## src/rtl/fetch_unit_pkg.sv

```systemverilog
// Shared definitions for the instruction fetch stage.
// Provides the datapath width, the instruction size in bytes and the
// packed {inst, pc} entry that is buffered between imem and decode.
package fetch_unit_pkg;

  localparam int BIT_WIDTH  = 32;
  localparam int INST_BYTES = 4;

  typedef struct packed {
    logic [BIT_WIDTH-1:0] inst;
    logic [BIT_WIDTH-1:0] pc;
  } fetch_entry_t;

endpackage

```

## src/rtl/fetch_unit_sync_fifo.sv

```systemverilog
// Purpose: generic synchronous FIFO with flush and head/count outputs.
// Latency: a push is visible at head the cycle after it is written.
// Backpressure: the producer must respect count; a push while full is dropped.
// Ports: push/push_data write the tail, pop removes the head (ignored
// when empty), flush empties the FIFO and wins over push/pop, count is
// the occupancy and head is the oldest entry (reset contents are 0).
module fetch_unit_sync_fifo #(
  parameter int WIDTH = 64,
  parameter int DEPTH = 2,
  localparam int AW = $clog2(DEPTH),
  localparam int CW = AW + 1
) (
  input  logic             clk,
  input  logic             nreset,
  input  logic             push,
  input  logic [WIDTH-1:0] push_data,
  input  logic             pop,
  input  logic             flush,
  output logic [CW-1:0]    count,
  output logic [WIDTH-1:0] head
);

  logic [WIDTH-1:0] mem [DEPTH];
  logic [AW-1:0]    wr_ptr;
  logic [AW-1:0]    rd_ptr;
  logic             full;
  logic             do_push;
  logic             do_pop;

  assign full    = (count == CW'(DEPTH));
  assign do_pop  = pop && (count != '0);
  assign do_push = push && !full;
  assign head    = mem[rd_ptr];

  always_ff @(posedge clk or negedge nreset) begin
    if (!nreset) begin
      wr_ptr <= '0;
      rd_ptr <= '0;
      count  <= '0;
    end else if (flush) begin
      wr_ptr <= '0;
      rd_ptr <= '0;
      count  <= '0;
    end else begin
      if (do_push) wr_ptr <= wr_ptr + AW'(1);
      if (do_pop)  rd_ptr <= rd_ptr + AW'(1);
      case ({do_push, do_pop})
        2'b10:   count <= count + CW'(1);
        2'b01:   count <= count - CW'(1);
        default: count <= count;
      endcase
    end
  end

  always_ff @(posedge clk or negedge nreset) begin
    if (!nreset) begin
      for (int i = 0; i < DEPTH; i++) mem[i] <= '0;
    end else if (do_push && !flush) begin
      mem[wr_ptr] <= push_data;
    end
  end

`ifndef SYNTHESIS
  always @(posedge clk) begin
    if (nreset && push && !flush) begin
      assert (!full) else $error("fetch fifo overflow");
    end
  end
`endif

endmodule

```

## src/rtl/fetch_unit.sv

```systemverilog
// Purpose: instruction fetch; sequential imem reads buffered for decode.
// Latency: request in cycle N -> out_valid in N+2; redirect in R -> out_valid for target in R+3.
// Backpressure: imem requests stop once buffered + in-flight words fill the FIFO.
// Ports: clk/nreset; imem_req/imem_addr/imem_rdata to the 1-cycle imem;
// out_valid/out_ready/out_inst/out_pc to decode; redirect_valid/redirect_pc
// flush and restart; new_pc/update_pc advance the regfile PC per accepted inst.
module fetch_unit
  import fetch_unit_pkg::*;
#(
  parameter int                   DEPTH    = 2,
  parameter logic [BIT_WIDTH-1:0] RESET_PC = '0
) (
  input  logic                 clk,
  input  logic                 nreset,
  output logic                 imem_req,
  output logic [BIT_WIDTH-1:0] imem_addr,
  input  logic [BIT_WIDTH-1:0] imem_rdata,
  output logic                 out_valid,
  input  logic                 out_ready,
  output logic [BIT_WIDTH-1:0] out_inst,
  output logic [BIT_WIDTH-1:0] out_pc,
  input  logic                 redirect_valid,
  input  logic [BIT_WIDTH-1:0] redirect_pc,
  output logic [BIT_WIDTH-1:0] new_pc,
  output logic                 update_pc
);

  localparam int CW = $clog2(DEPTH) + 1;

  logic [BIT_WIDTH-1:0] fetch_addr;
  logic [BIT_WIDTH-1:0] req_pc;
  logic                 inflight;
  logic                 epoch;
  logic                 req_epoch;
  logic [CW-1:0]        count;
  logic [CW:0]          occupancy;
  logic                 issue;
  logic                 push;
  logic                 pop;
  fetch_entry_t         head;
  fetch_entry_t         push_entry;
  logic                 unused_redirect_lsbs;

  assign unused_redirect_lsbs = ^redirect_pc[1:0];

  assign out_valid = (count != '0);
  assign pop       = out_valid && out_ready;

  // Slots committed after this edge: a pop this cycle frees its slot before
  // the response to a new request lands, which keeps 1 inst/cycle at DEPTH=2.
  assign occupancy = {1'b0, count} + (CW+1)'(inflight) - (CW+1)'(pop);

  // nreset gates the request so it drops as soon as reset asserts.
  assign issue     = nreset && !redirect_valid && (occupancy < (CW+1)'(DEPTH));
  assign imem_req  = issue;
  assign imem_addr = fetch_addr;

  // A response belongs to the current stream only if no redirect intervened.
  assign push            = inflight && (req_epoch == epoch) && !redirect_valid;
  assign push_entry.inst = imem_rdata;
  assign push_entry.pc   = req_pc;

  always_ff @(posedge clk or negedge nreset) begin
    if (!nreset) begin
      fetch_addr <= {RESET_PC[BIT_WIDTH-1:2], 2'b00};
      req_pc     <= '0;
      inflight   <= 1'b0;
      epoch      <= 1'b0;
      req_epoch  <= 1'b0;
    end else if (redirect_valid) begin
      fetch_addr <= {redirect_pc[BIT_WIDTH-1:2], 2'b00};
      inflight   <= 1'b0;
      epoch      <= ~epoch;
    end else begin
      inflight <= issue;
      if (issue) begin
        fetch_addr <= fetch_addr + BIT_WIDTH'(INST_BYTES);
        req_pc     <= fetch_addr;
        req_epoch  <= epoch;
      end
    end
  end

  fetch_unit_sync_fifo #(
    .WIDTH ($bits(fetch_entry_t)),
    .DEPTH (DEPTH)
  ) u_fifo (
    .clk       (clk),
    .nreset    (nreset),
    .push      (push),
    .push_data (push_entry),
    .pop       (pop),
    .flush     (redirect_valid),
    .count     (count),
    .head      (head)
  );

  assign out_inst  = head.inst;
  assign out_pc    = head.pc;
  assign new_pc    = out_valid ? (head.pc + BIT_WIDTH'(INST_BYTES)) : '0;
  // The regfile forbids a PC update in the same cycle as a PC write.
  assign update_pc = pop && !redirect_valid;

`ifndef SYNTHESIS
  always @(posedge clk) begin
    if (nreset) begin
      assert (!(update_pc && redirect_valid)) else $error("update_pc with redirect");
      assert (imem_addr[1:0] == 2'b00) else $error("misaligned imem_addr");
    end
  end
`endif

endmodule
```

## config.mk

```make
export PLATFORM = asap7
export DESIGN_NAME = fetch_unit
export DESIGN_NICKNAME = d
export VERILOG_FILES = /design/src/rtl/fetch_unit_pkg.sv /design/src/rtl/fetch_unit_sync_fifo.sv /design/src/rtl/fetch_unit.sv
export SDC_FILE = /design/constraint.sdc
export NUM_CORES = 1
export LEC_CHECK = 0
export BUFFER_PORTS_ARGS = -buffer_cell BUFx2_ASAP7_75t_R
export CAP_MARGIN = 40
export CORE_ASPECT_RATIO = 0.75
export CORE_MARGIN = 0.75
export CORE_UTILIZATION = 50
export CORNER = TC
export CTS_BUF_LIST = BUFx4_ASAP7_75t_R
export CTS_CLUSTER_DIAMETER = 8
export DETAILED_ROUTE_END_ITERATION = 8
export GPL_TIMING_DRIVEN = 0
export PLACE_DENSITY_LB_ADDON = 0.12
export SETUP_SLACK_MARGIN = 20.0
export SYNTH_ARGS = -nofsm -noshare
export SYNTH_HDL_FRONTEND = slang
export SYNTH_SLANG_ARGS = --single-unit
```

## constraint.sdc

```tcl
# times in ps, capacitances in fF
create_clock -name clk -period 380 [get_ports clk]
set_input_delay 76 -clock clk [delete_from_list [all_inputs] [get_ports clk]]
set_output_delay 76 -clock clk [all_outputs]
set_load 1 [all_outputs]
```

## asap7_excerpts/config.mk

```make
# Excerpt of asap7/config.mk
# A value set with ?= is a default, which the design's own settings replace.
export DONT_USE_CELLS          = *x1p*_ASAP7* *xp*_ASAP7*
export DONT_USE_CELLS          += SDF* ICG*
export PLACE_DENSITY ?= 0.60
export MIN_ROUTING_LAYER       ?= M2
export MIN_CLK_ROUTING_LAYER   ?= M4
export MAX_ROUTING_LAYER       ?= M7
```

## asap7_excerpts/tech.lef

```lef
# Excerpt of asap7/lef/asap7_tech_1x_201209.lef
LAYER M2
  TYPE ROUTING ;
  DIRECTION HORIZONTAL ;
  WIDTH 0.018 ;
  PITCH 0.045 0.036 ;
END M2
LAYER M3
  TYPE ROUTING ;
  DIRECTION VERTICAL ;
  PITCH 0.036 ;
  WIDTH 0.018 ;
END M3
LAYER M4
  TYPE ROUTING ;
  DIRECTION HORIZONTAL ;
  PITCH 0.048 ;
  WIDTH 0.024 ;
END M4
LAYER M5
  TYPE ROUTING ;
  DIRECTION VERTICAL ;
  PITCH 0.048 ;
  WIDTH 0.024 ;
END M5
LAYER M6
  TYPE ROUTING ;
  DIRECTION HORIZONTAL ;
  PITCH 0.064 ;
  WIDTH 0.032 ;
END M6
LAYER M7
  TYPE ROUTING ;
  DIRECTION VERTICAL ;
  PITCH 0.064 ;
  WIDTH 0.032 ;
  TYPE ROUTING ;
  DIRECTION VERTICAL ;
END M7
# Excerpt of asap7/lef/asap7sc7p5t_28_R_1x_220121a.lef
SITE asap7sc7p5t
  CLASS CORE ;
  SIZE 0.054 BY 0.270 ;
END asap7sc7p5t
```

## asap7_excerpts/setRC.tcl

```tcl
# Excerpt of asap7/setRC.tcl
# Resistance in kohm and capacitance in fF, per um of wire. Final timing uses extracted values instead.
set_layer_rc -layer M2 -resistance 4.62311E-02 -capacitance 1.84542E-01
set_layer_rc -layer M3 -resistance 3.63251E-02 -capacitance 1.53955E-01
set_layer_rc -layer M4 -resistance 2.03083E-02 -capacitance 1.89434E-01
set_layer_rc -layer M5 -resistance 1.93005E-02 -capacitance 1.71593E-01
set_layer_rc -layer M6 -resistance 1.18619E-02 -capacitance 1.76146E-01
set_layer_rc -layer M7 -resistance 1.25311E-02 -capacitance 1.47030E-01
set_wire_rc -signal -resistance 3.23151E-02 -capacitance 1.73323E-01
set_wire_rc -clock -resistance 5.13971E-02 -capacitance 1.44549E-01
```

## asap7_excerpts/cells.lib

```liberty
/* Excerpt of the cell library that the flow read, with its values unchanged. It holds, for a
   selection of cell families, the type with the most instances after synthesis of the first run.
   Some cells of the worst setup path after synthesis of the first run are included. Some of that
   path's arcs have their delay table, with only the index points near the path's slews and loads.
   Of an arc's conditions, only those that set its delay on the path are kept. The other tables are
   samples, cut to their first index points. All files have the units and conditions of the first.
   Everything else is left out. */
/* asap7/lib/NLDM/asap7sc7p5t_AO_RVT_TT_nldm_211120.lib.gz */
library (asap7sc7p5t_AO_RVT_TT_nldm_211120) {
  delay_model : table_lookup;
  capacitive_load_unit (1,ff);
  leakage_power_unit : "1pW";
  time_unit : "1ps";
  voltage_unit : "1V";
  nom_temperature : 25;
  nom_voltage : 0.7;
  operating_conditions (PVT_0P7V_25C) {
    process : 1;
    temperature : 25;
    voltage : 0.7;
  }
  cell (AO21x1_ASAP7_75t_R) {
    area : 0.08748;
    leakage_power () {
      value : 121.333;
    }
    pin (Y) {
      direction : output;
      function : "(A1 * A2) + (B)";
    }
    pin (A1) {
      direction : input;
      capacitance : 0.556025;
    }
    pin (A2) {
      direction : input;
      capacitance : 0.57002;
    }
    pin (B) {
      direction : input;
      capacitance : 0.570737;
    }
  }
}
/* asap7/lib/NLDM/asap7sc7p5t_INVBUF_RVT_TT_nldm_220122.lib.gz */
library (asap7sc7p5t_INVBUF_RVT_TT_nldm_211120) {
  lu_table_template (delay_template_7x7_x1) {
    variable_1 : input_net_transition;
    variable_2 : total_output_net_capacitance;
  }
  cell (BUFx6f_ASAP7_75t_R) {
    area : 0.1458;
    pin (Y) {
      direction : output;
      function : "A";
      timing () {
        related_pin : "A";
        timing_sense : positive_unate;
        timing_type : combinational;
        cell_fall (delay_template_7x7_x1) {
          index_1 ("5, 10, 20");
          index_2 ("5.76, 11.52");
          values ( \
            "18.1043, 21.8641", \
            "19.9362, 23.7036", \
            "23.4789, 27.2467" \
          );
        }
      }
    }
    pin (A) {
      direction : input;
      capacitance : 1.20287;
    }
  }
}
/* asap7/lib/NLDM/asap7sc7p5t_OA_RVT_TT_nldm_211120.lib.gz */
library (asap7sc7p5t_OA_RVT_TT_nldm_211120) {
  lu_table_template (delay_template_7x7_x1) {
    variable_1 : input_net_transition;
    variable_2 : total_output_net_capacitance;
  }
  cell (OA31x2_ASAP7_75t_R) {
    area : 0.2187;
    pin (Y) {
      direction : output;
      function : "(A1 * B1) + (A2 * B1) + (A3 * B1)";
      timing () {
        related_pin : "B1";
        timing_sense : positive_unate;
        timing_type : combinational;
        when : "(A1 * !A2 * !A3)";
        cell_fall (delay_template_7x7_x1) {
          index_1 ("10, 20");
          index_2 ("2.88, 5.76");
          values ( \
            "32.2877, 38.7167", \
            "36.0596, 42.4927" \
          );
        }
      }
    }
    pin (A1) {
      direction : input;
      capacitance : 0.881756;
    }
    pin (A2) {
      direction : input;
      capacitance : 0.886317;
    }
    pin (A3) {
      direction : input;
      capacitance : 1.06364;
    }
    pin (B1) {
      direction : input;
      capacitance : 0.5018;
    }
  }
}
/* asap7/lib/NLDM/asap7sc7p5t_SEQ_RVT_TT_nldm_220123.lib */
library (asap7sc7p5t_SEQ_RVT_TT_nldm_220123) {
  lu_table_template (delay_template_7x7) {
    variable_1 : input_net_transition;
    variable_2 : total_output_net_capacitance;
  }
  power_lut_template (passive_power_template_7x1) {
    variable_1 : input_transition_time;
  }
  cell (DFFASRHQNx1_ASAP7_75t_R) {
    area : 0.37908;
    leakage_power () {
      value : 288.555;
    }
    pin (QN) {
      direction : output;
      function : "IQN";
      timing () {
        related_pin : "CLK";
        timing_sense : non_unate;
        timing_type : rising_edge;
        cell_fall (delay_template_7x7) {
          index_1 ("5, 10");
          index_2 ("2.88, 5.76, 11.52");
          values ( \
            "67.2161, 80.6453, 102.26", \
            "68.9454, 82.3745, 103.994" \
          );
        }
      }
    }
    pin (CLK) {
      direction : input;
      capacitance : 0.462899;
      internal_power () {
        when : "(!D * !RESETN * !SETN * !QN)";
        rise_power (passive_power_template_7x1) {
          index_1 ("5, 10");
          values ( \
            "0.267014, 0.264108" \
          );
        }
      }
    }
    pin (D) {
      direction : input;
      capacitance : 0.561679;
    }
    pin (RESETN) {
      direction : input;
      capacitance : 0.73979;
    }
    pin (SETN) {
      direction : input;
      capacitance : 1.07945;
    }
    ff (IQN,IQNN) {
      clear : "!SETN";
      clocked_on : "CLK";
      next_state : "!D";
      preset : "!RESETN";
    }
  }
}
/* asap7/lib/NLDM/asap7sc7p5t_SIMPLE_RVT_TT_nldm_211120.lib.gz */
library (asap7sc7p5t_SIMPLE_RVT_TT_nldm_211120) {
  lu_table_template (delay_template_7x7_x1) {
    variable_1 : input_net_transition;
    variable_2 : total_output_net_capacitance;
  }
  cell (AND2x2_ASAP7_75t_R) {
    area : 0.08748;
    leakage_power () {
      value : 149.786;
    }
    pin (Y) {
      direction : output;
      function : "(A * B)";
    }
    pin (A) {
      direction : input;
      capacitance : 0.483326;
    }
    pin (B) {
      direction : input;
      capacitance : 0.526322;
    }
  }
  cell (AND3x2_ASAP7_75t_R) {
    area : 0.10206;
    pin (Y) {
      direction : output;
      function : "(A * B * C)";
      timing () {
        related_pin : "B";
        timing_sense : positive_unate;
        timing_type : combinational;
        cell_fall (delay_template_7x7_x1) {
          index_1 ("5, 10, 20");
          index_2 ("1.44, 2.88, 5.76");
          values ( \
            "16.9553, 19.8918, 25.0003", \
            "18.847, 21.6752, 26.7911", \
            "22.4304, 25.3431, 30.47" \
          );
        }
      }
    }
    pin (A) {
      direction : input;
      capacitance : 0.590458;
    }
    pin (B) {
      direction : input;
      capacitance : 0.550805;
    }
    pin (C) {
      direction : input;
      capacitance : 0.584114;
    }
  }
  cell (OR3x1_ASAP7_75t_R) {
    area : 0.08748;
    pin (Y) {
      direction : output;
      function : "(A) + (B) + (C)";
      timing () {
        related_pin : "C";
        timing_sense : positive_unate;
        timing_type : combinational;
        cell_fall (delay_template_7x7_x1) {
          index_1 ("20, 40");
          index_2 ("0.72, 1.44");
          values ( \
            "31.1625, 34.7543", \
            "34.8504, 38.4776" \
          );
        }
      }
    }
    pin (A) {
      direction : input;
      capacitance : 0.591509;
    }
    pin (B) {
      direction : input;
      capacitance : 0.553062;
    }
    pin (C) {
      direction : input;
      capacitance : 0.553348;
    }
  }
}
```

Cells and area after synthesis of the first run, for the excerpt's cell types
{ "synth_cell_usage": {"columns": ["cell_type", "count", "total_area_um2"], "rows": [
  ["DFFASRHQNx1", 191, 72.404],
  ["AND2x2", 119, 10.410],
  ["AO21x1", 108, 9.448],
  ["OR3x1", 43, 3.762],
  ["OA31x2", 3, 0.656],
  ["BUFx6f", 1, 0.146],
  ["AND3x2", 1, 0.102],
  ["other types (28)", 615, 56.760],
  ["all cells", 1081, 153.688]
]} }

Cell delays on the worst setup path before layout of the first run
Ideal clock, no wire load.
{ "synth_launch": {"path_type": "register to output", "launch_clock_arrival_ps": 0.0} }
{ "synth_path_arcs": {"columns": ["cell_type", "pins", "edge_in_out", "input_transition_ps", "fanout", "load_fF", "arc_delay_ps"], "rows": [
  ["DFFASRHQNx1", "CLK to QN", "rise to fall", 0.0, 4, 3.18, 66.9],
  ["OR4x1", "C to Y", "fall to fall", 40.0, 1, 0.49, 41.6],
  ["OA31x2", "B1 to Y", "fall to fall", 12.7, 8, 5.59, 39.4],
  ["OR4x1", "B to Y", "fall to fall", 26.9, 1, 1.20, 41.9],
  ["BUFx6f", "A to Y", "fall to fall", 17.6, 8, 6.68, 23.2],
  ["OR4x2", "C to Y", "fall to fall", 12.4, 7, 4.59, 55.4],
  ["OR3x1", "C to Y", "fall to fall", 28.5, 2, 1.42, 36.3],
  ["AND3x2", "B to Y", "fall to fall", 16.9, 1, 1.00, 20.4]
]} }
{ "synth_capture": {"arrival_ps": 325.0, "required_time_ps": 304.0, "path_slack_ps": -21.0} }

==> results of run 1 <==
==> worst max-delay path, delay by kind of cell (launching register included) <==
| family | cells | cell delay (ps) |
|---|---|---|
| buffers and inverters | 3 | 71 |
| AO/OA/AOI/OAI | 2 | 40 |
| flip-flops | 1 | 70 |
| AND/OR/NAND/NOR | 4 | 163 |
==> synth_stat cells (4+ instances only) <==
master	count
OR3x1	43
AND3x1	43
OR4x1	20
NOR2x1	46
AO221x1	4
INVx1	87
OAI21x1	16
OR5x1	7
OR2x2	28
AO21x1	108
OA211x2	11
DFFASRHQNx1	191
BUFx2	71
NAND2x1	77
AND2x2	119
AOI21x1	78
XNOR2x2	23
OA21x2	77
AO32x1	4
==> metal layers <==
metal | vias to the layer above | wire length (um) | global-route usage
M7 | - | 0 | 0
M6 | 0 | 0 | 0
M5 | 0 | 91 | 0.02558
M4 | 132 | 421 | 0.03134
M3 | 831 | 1588 | 0.2159
M2 | 6318 | 1471 | 0.3134
M1 | 4300 | - | -
==> repair_timing <==
item,4_1_cts,5_1_grt
setup endpoints to repair,115,126
hold buffers,3,0
gates cloned,2,3
setup buffers,19,17
resized for setup,141,34
hold endpoints to repair,20,0
pin swaps,25,20
==> cells by family (layout without fill, tap and decap cells) <==
logic type                Yosys count  count (layout)  share of synthesized area
other                               2             197                  0.0005692
and+or+nand+nor                   390             390                     0.2275
DFF                               191             191                     0.4711
AOI/OAI and AO/OA                 309             309                     0.2121
xor gates and xnor gates           26              26                    0.02713
buffers and inverters             163             431                    0.06157
==> power by group <==
part           internal (mW)  switching (mW)  leakage, nW
logic                  0.730           0.565          117
registers              0.892           0.203         34.6
clock network          0.106           0.232         3.94
==> worst min path at each step <==
| stage | start | to | slack, ps |
|---|---|---|---|
| CTS | nreset | u_fifo.mem[82] | 3 |
| finish | nreset | u_fifo.mem[82] | 6 |
| floorplan | u_fifo.mem[89] | u_fifo.mem[89] | 55 |
| global route | nreset | u_fifo.mem[82] | 0.7 |
| global placement | u_fifo.mem[94] | u_fifo.mem[94] | 57 |
| detailed placement | u_fifo.mem[92] | u_fifo.mem[92] | 57 |
==> area by class of cell <==
type	instances	area, um^2	share of cell area
plain buffers	75	8.019	0.04133
clock buffers	17	1.735	0.008943
clock inverters	15	2.581	0.01330
inverters	88	4.068	0.02097
multi-input cells	725	72.42	0.3733
flip-flops and latches	191	72.40	0.3732
well taps	112	3.266	0.01683
tie cells	197	8.617	0.04442
repair buffers	236	20.89	0.1077
==> through the flow <==
stage	TNS, ps	instances	util	setup slack [ps]
after floorplan	-84.01	1276	-	-17.82
after global placement	-32060	1578	0.5876	-422.5
after detailed placement	-5020	1580	0.5906	-104.0
after CTS	-4756	1636	0.6261	-129.3
after global routing	-6045	1656	0.6353	-138.3
final	-4739	1656	0.6353	-122.8
==> sequential cells by signal, summed over array words and instances (netlist names) <==
| register | count |
|---|---|
| u_fifo.mem | 124 |
| imem_addr | 30 |
| req_pc | 30 |
| u_fifo.count | 2 |
| epoch | 1 |
| inflight | 1 |
| req_epoch | 1 |
| u_fifo.rd_ptr | 1 |
| u_fifo.wr_ptr | 1 |
==> summary.txt, run 1 <==
Outcome
  • Status: finished, violations left
  • Failing checks: negative setup slack

Timing
  • Worst Tran Pin Value: 196.4 ps
  • Max frequency: between 1.5 and 2 GHz
  • Setup violation total in the final timing report: 85
  • Final Worst Setup Slack: -122.8 ps
  • Max Slew Vio Count: 0
  • Tmin final: 502.8 ps
  • Skew final: 7.111 ps
  • Minimum hold slack: 6.069 ps
  • RSZ-0062 raised after global routing: yes
  • Hold Fails Final Rpt: 0
  • Final clock period utilization by the worst path: 1.323
  • Slew HR: 0.3862

Cells and area
  • Final instance area: 194.0 um^2
  • Most frequent cells in the layout: 191 x DFFASRHQNx1, 191 x TIEHIx1, 183 x BUFx2
  • Post-layout nets: around 1,600
  • Ratio of cells with drive above 1 in the final layout: 0.4106
  • Area delta synth->final: 26.23%
  • Fillers: 1,728
  • Ant. Diodes: 0

Place
  • HPWL Detailed: 2615 um
  • # port buffers: 190
  • Final Wtd Congestion: 0.5532
  • Post-DP Area: 180.3 um^2

Route
  • # DRC: 0
  • Total number of vias: approximately 12,000
  • Mean routed wirelength per cell: ~2.2 um
  • Post-DRT Antenna Nets: 0
  • Vias/cell: ~7
  • Drt first pass iters: 4
  • Total wire length: 3572 um
  • Initial DRC Count: 325

Global routing
  • First-pass GRT wire length: 5519 um
  • Largest net degree at the start of global routing: 69
  • Grt total ovfl: 0
  • Vias in the first global route: about 10,000
  • Total GRT Usage: 0.1184

Synthesis
  • Synth Instances: about 1,100
  • Mean post-synth cell area: 0.1422 um^2
  • Post-synth top area cell: DFFASRHQNx1
  • Post-synth top area share: 0.4711
  • Synth Register Bits: between 150 and 200
  • Synth area leaders: DFFASRHQNx1 47%, AND2x2 6.8%, AO21x1 6.1%, AOI21x1 5.9%, OA21x2 5.1%
  • FFs w/ async S/R, synth: 1.000
  • Post-synthesis sequential area ratio: 0.4711
  • Top_reg_cell synth: DFFASRHQNx1
  • Distinct cells, synth: 35
  • Synth warnings: 1
  • Mapped Area: approximately 150 um^2

Floorplan
  • Die X: 21.74 um
  • Starting Density: 0.5033
  • Row Count: 56
  • Core ar.: 305.4 um^2
  • Height of the die: 16.68 um
  • Top Ports: about 200
  • Die footprint: 362.8 um^2

Worst setup path
  • Critical-path cell list: BUFx6f, OR3x1, OA21x2, OR4x1, BUFx6f, OR4x2, OR3x1, AOI221x1, BUFx3
  • CP startpoint kind: flip-flop
  • Crit path DAT: 427 ps
  • Critical path type: flip-flop to primary output
  • CP Capture Point: new_pc[28]
  • Reg2Reg Setup Slack: 27 ps
  • FF-to-FF Start: imem_addr[5]
  • Critical Path Start: u_fifo.rd_ptr
  • Critical-path maximum fanout: 8
  • Crit-path slowest cell: DFFASRHQNx1
  • Worst EP required: 304 ps
  • Max incr delay on CP: around 70 ps
  • Critical Path End Type: primary output
  • R2R cell count: 6
  • Worst R2R End: imem_addr[28]

Clock network
  • H-tree levels: 4
  • Root Buffer: BUFx4
  • Maximum buffer depth of the clock tree: 2
  • Skew-Pair Late Insertion Delay: 81 ps
  • CTS tree: done
  • Total CTS buffers: 17
  • CTS Sinks: 191
  • Clock input transition at the sequential cells of the worst setup and hold paths: between 30 and 40 ps

Power
  • Pwr Total: 2.728 mW
  • Pwr dens: 14,060 mW/mm^2
  • Lkg Pwr: between 150 and 200 nW
  • Maximum vdd drop: 4.320 mV

Min path
  • Class of the worst hold path: primary input to async pin

Flow run
  • Total of max-cap violations: 0
No activity file was read; power rests on OpenSTA's default activity.
==> inputs of run 2 (changes only) <==
PLACE_DENSITY_LB_ADDON = 0.3   (was 0.12)
clock period = 604 ps   (was 380 ps; I/O delays follow)
==> run 2 against run 1 <==
The run now ends clean. Via count rose by 0.42%. Core utilization fell by 2.7 points. Sequential share of layout area rose by 1.7 points. Wire length fell by 2.5%. Combinational power fell by 42%. Clock power fell by 35%. First-iteration DRC count rose by 28%.
==> summary.txt, run 2 (synthesized netlist as in run 1, its figures left out) <==
Outcome
  • Status: finished, final reports clean

Cells and area
  • Ratio of cells with drive above 1 in the final layout: 0.3830
  • Final cell count without fillers: 1,621
  • Fillers: 1,690
  • Area delta synth->final: 20.88%
  • Final instance area: around 190 um^2
  • Max reg flops: 124
  • Most flops, register: u_fifo.mem
  • Ant. Diodes: 0
  • Post-layout nets: 1,564
  • Most frequent cells in the layout: 259 x BUFx2, 191 x DFFASRHQNx1, 191 x TIEHIx1
  • Commonest non-fill, non-tap cell in the layout: BUFx2

Floorplan
  • Die footprint: approximately 360 um^2
  • Height of the die: ~17 um
  • Core ar.: 305.4 um^2
  • Die X: 21.74 um
  • Row Count: 56
  • Starting Density: 0.5033
  • Top Ports: between 150 and 200

Timing
  • Slew HR: 0.4715
  • RSZ-0062 raised after global routing: yes
  • Max frequency: 1.701 GHz
  • Setup violation total in the final timing report: 0
  • Skew final: 8.437 ps
  • Max Slew Vio Count: 0
  • Minimum hold slack: 46.44 ps
  • Hold Fails Final Rpt: 0
  • Worst Tran Pin Value: 169.1 ps
  • Final Worst Setup Slack: about 16 ps
  • Tmin final: 588.0 ps
  • Final clock period utilization by the worst path: 0.9735

Route
  • # DRC: 0
  • Vias/cell: 7.175
  • Total wire length: roughly 3500 um
  • Post-DRT Antenna Nets: 0
  • Drt first pass iters: 4
  • Total number of vias: 11,630
  • Initial DRC Count: 415
  • Mean routed wirelength per cell: ~2.1 um

Global routing
  • First-pass GRT wire length: 5347 um
  • GR peak layer: M2
  • Grt total ovfl: 0
  • Vias in the first global route: 10,380
  • M4 usage: 0.02520
  • GRT M3 Usage: 0.2101
  • Grt M2 use: 0.3049
  • Total GRT Usage: 0.1137
  • Largest net degree at the start of global routing: 71

Power
  • Lkg Pwr: 134.4 nW
  • Maximum vdd drop: ~2.8 mV
  • Pwr dens: slightly below 9000 mW/mm^2

Worst setup path
  • Worst EP required: just under 500 ps
  • CP startpoint kind: primary input
  • Crit path DAT: 467 ps
  • Critical-path maximum fanout: 60
  • Critical Path End Type: primary output
  • Reg2Reg Setup Slack: 234 ps
  • Critical path type: primary input to primary output

Clock network
  • CTS tree: done
  • Clock input transition at the sequential cells of the worst setup and hold paths: 33 ps
  • Skew-Pair Late Insertion Delay: just over 80 ps
  • Maximum buffer depth of the clock tree: 2
  • CTS Sinks: around 190
  • H-tree levels: 4
  • Total CTS buffers: 17
  • Root Buffer: BUFx4

Place
  • Pre-CTS WS: 27.89 ps
  • Post-DP Area: 180.3 um^2
  • Final Wtd Congestion: ~0.56
  • Placed insts: around 1,600
  • # port buffers: 190
  • HPWL Detailed: 2654 um

Min path
  • Class of the worst hold path: primary input to async pin

Flow run
  • Total of max-cap violations: 0
run 2: changes by cell type in the layout (fill, tap and decap cells not counted), moves of 3 or more:
cell and change:
AO21x2 -10, OR3x2 -3, INVx2 -4, BUFx12f -12
AO21x1 +10, OR3x1 +3, AND2x2 +3, BUFx6f -14
BUFx3 -80, BUFx2 +76, BUFx4f -4, INVx1 +6
run 2: stage by stage:
stage / utilization / power [mW] / TNS [ps]
after floorplan: - / 1.242 / 0
after global placement: 0.5873 / 1.423 / -11756
after detailed placement: 0.5903 / 1.434 / 0
after CTS: 0.6050 / 1.646 / 0
after global routing: 0.6084 / 1.721 / 0
final: 0.6084 / 1.658 / 0
run 2: path summary, 6_finish.rpt:
check                               start              to  depth (start not counted)
min reg2reg                u_fifo.mem[93]  u_fifo.mem[93]                          1
max in group asynchronous          nreset   imem_addr[23]                          2
min in group clk           redirect_pc[5]    imem_addr[5]                          3
max                                nreset        imem_req                          8
min                                nreset  u_fifo.mem[46]                          1
max reg2reg                  imem_addr[3]   imem_addr[28]                          6
run 2: final cells by class:
type / instances / area, um^2 / area share
Multi-Input combinational cell: 725 / 71.73 / 0.3861
Inverter: 88 / 3.878 / 0.02088
Tap cell: 112 / 3.266 / 0.01758
Sequential cell: 191 / 72.40 / 0.3897
Tie cell: 197 / 8.617 / 0.04638
Clock inverter: 15 / 2.756 / 0.01483
Buffer: 75 / 5.599 / 0.03014
Timing Repair Buffer: 201 / 15.79 / 0.08499
Clock buffer: 17 / 1.735 / 0.009339
run 2: report_power, final:
| group | total [mW] | switching [mW] | leakage (nW) | internal, mW |
|---|---|---|---|---|
| logic | 0.746 | 0.340 | 95.5 | 0.405 |
| registers | 0.692 | 0.131 | 34.6 | 0.561 |
| clock network | 0.221 | 0.151 | 4.30 | 0.0692 |
| total | 1.66 | 0.622 | 134 | 1.04 |
run 2: critical path: stages:
cell and delay [ps]:
BUFx5 44, BUFx24 61, OA211x2 50, AOI21x1 26
OR2x2 27, BUFx2 28, INVx1 33, BUFx2 32
run 2: metal layers:
layer	up-vias	routed length [um]
M4	129	421
M7	-	0
M2	6416	1379
M6	0	0
M1	4230	-
M5	0	87
M3	855	1593
run 2: what timing repair did:
action,in CTS,in global routing
resized for setup,0,1
setup endpoints to repair,0,22
setup buffers,0,8
hold buffers,0,0
==> inputs of run 3 (changes only) <==
PLACE_DENSITY_LB_ADDON = 0.05   (was 0.3)
==> run 3 against run 2 <==
Clock skew down 2.4 ps. Total power down 2.2%. Design area shrank 0.62%. Critical endpoint unchanged. Sequential power hardly changed. Wire length up 1.1%. Sequential share of layout area up 0.24 points. Maximum frequency grew 0.21%. Clock-buffer cell count rose by 3. Critical path depth is 1 higher. Sequential cell count is the same.
==> summary.txt, run 3 (synthesized netlist as in run 1, its figures left out) <==
Outcome
  • Status: finished, final reports clean

Flow run
  • Total of max-cap violations: 0

Place
  • Final Wtd Congestion: 0.5563
  • Post-DP Area: ~180 um^2
  • HPWL Detailed: 2630 um
  • # port buffers: 190
  • Placed insts: 1,580

Cells and area
  • Area delta synth->final: 20.13%
  • Max reg flops: 124
  • Ratio of cells with drive above 1 in the final layout: 0.3833
  • Final cell count without fillers: 1,620
  • Most frequent cells in the layout: 255 x BUFx2, 191 x DFFASRHQNx1, 191 x TIEHIx1
  • Most flops, register: u_fifo.mem
  • Ant. Diodes: 0
  • Commonest non-fill, non-tap cell in the layout: BUFx2
  • Final instance area: 184.6 um^2
  • Post-layout nets: 1,563
  • Fillers: 1,720

Timing
  • Final clock period utilization by the worst path: 0.9714
  • Max frequency: 1.704 GHz
  • Skew final: roughly 6.0 ps
  • Slew HR: 0.5162
  • Hold Fails Final Rpt: 0
  • Setup TNS: 0 ps
  • Minimum hold slack: 32.12 ps
  • Setup violation total in the final timing report: 0
  • Worst Tran Pin Value: approximately 150 ps
  • Max Slew Vio Count: 0
  • RSZ-0062 raised after global routing: yes
  • Tmin final: 586.7 ps

Global routing
  • Vias in the first global route: 10,250
  • First-pass GRT wire length: 5478 um
  • Total GRT Usage: 0.1176
  • Grt total ovfl: 0
  • Largest net degree at the start of global routing: 83

Worst setup path
  • Critical path type: primary input to primary output
  • Worst EP required: 483 ps
  • CP startpoint kind: primary input
  • Critical-path maximum fanout: 82
  • Crit path DAT: ~470 ps
  • Critical Path End Type: primary output

Floorplan
  • Row Count: 56
  • Core ar.: 305.4 um^2
  • Top Ports: just under 200
  • Starting Density: 0.5033
  • Height of the die: approximately 17 um
  • Die footprint: 362.8 um^2
  • Die X: 21.74 um

Clock network
  • Maximum buffer depth of the clock tree: 2
  • Total CTS buffers: 17
  • Skew-Pair Late Insertion Delay: 78 ps
  • CTS Sinks: 191
  • CTS tree: done
  • # hold bufs at CTS: 0
  • Root Buffer: BUFx4
  • H-tree levels: 4
  • Clock input transition at the sequential cells of the worst setup and hold paths: about 29 ps

Power
  • Pwr dens: 8786 mW/mm^2
  • Maximum vdd drop: 2.684 mV
  • Lkg Pwr: 134.3 nW
  • Pwr Total: 1.622 mW

Route
  • # DRC: 0
  • Total number of vias: 11,620
  • Vias/cell: 7.172
  • Total wire length: 3523 um
  • Drt first pass iters: 4
  • Post-DRT Antenna Nets: 0
  • Mean routed wirelength per cell: 2.175 um
  • Initial DRC Count: ~340

Min path
  • Class of the worst hold path: primary input to async pin
run 3: changes by cell type in the layout (fill, tap and decap cells not counted), moves of 2 or more:
cell / previous run / this run
BUFx2: 259 / 255
BUFx4f: 0 / 2
INVx6: 4 / 1
BUFx4: 17 / 20
INVx4: 1 / 4
INVx2: 0 / 6
CKINVDCx5p33: 3 / 0
INVx8: 2 / 0
run 3: worst paths after layout:
kind | startpoint | slack (ps) | cells after the start | to
worst min register to register | u_fifo.mem[95] | 55 | 1 | u_fifo.mem[95]
max in group asynchronous | nreset | 410 | 3 | req_pc[2]
min in group clk | u_fifo.mem[95] | 55 | 1 | u_fifo.mem[95]
worst min-delay path | nreset | 32 | 1 | u_fifo.mem[45]
worst max register to register | epoch | 234 | 8 | u_fifo.mem[114]
worst max-delay path | nreset | 17 | 9 | imem_req
run 3: per-layer routing:
metal	track usage	vias up	routed length, um
M1	-	4228	-
M2	0.3244	6414	1505
M3	0.2078	855	1531
M4	0.02880	120	401
M5	0.02335	2	85
M6	0	0	0
M7	0	-	0
run 3: area by class of cell:
| cell class | count | area (um^2) | share of cell area |
|---|---|---|---|
| Buffer | 75 | 5.715 | 0.03096 |
| Sequential cell | 191 | 72.40 | 0.3922 |
| Inverter | 88 | 3.922 | 0.02124 |
| Clock buffer | 20 | 2.041 | 0.01106 |
| Clock inverter | 12 | 0.9040 | 0.004896 |
| Tie cell | 197 | 8.617 | 0.04667 |
| Multi-Input combinational cell | 725 | 71.73 | 0.3885 |
| Tap cell | 112 | 3.266 | 0.01769 |
| Timing Repair Buffer | 200 | 16.02 | 0.08679 |
run 3: repair_timing:
item,CTS,global route
endpoints found under the setup margin,1,19
cloned,2,0
gates resized for setup,3,9
setup buffers,1,5
pin swaps,1,1
run 3: critical path, stage by stage:
cell and delay (ps):
BUFx10 26, BUFx24 51, BUFx24 29, OA211x2 73, AOI21x1 18, OR2x2 23
BUFx4f 23, INVx4 13, BUFx2 23
run 3: stage by stage:
step / worst slack [ps] / util
3_5_place_dp: 1.186 / 0.5904
5_1_grt: 15.27 / 0.6046
6_report: 17.26 / 0.6046
3_3_place_gp: -296.8 / 0.5873
4_1_cts: 28.71 / 0.6027
2_1_floorplan: 158.2 / -
run 3: where the power goes:
part	total (mW)	switching, mW	internal, mW
combinational	0.737	0.337	0.400
sequential	0.690	0.128	0.562
clock	0.195	0.128	0.0670
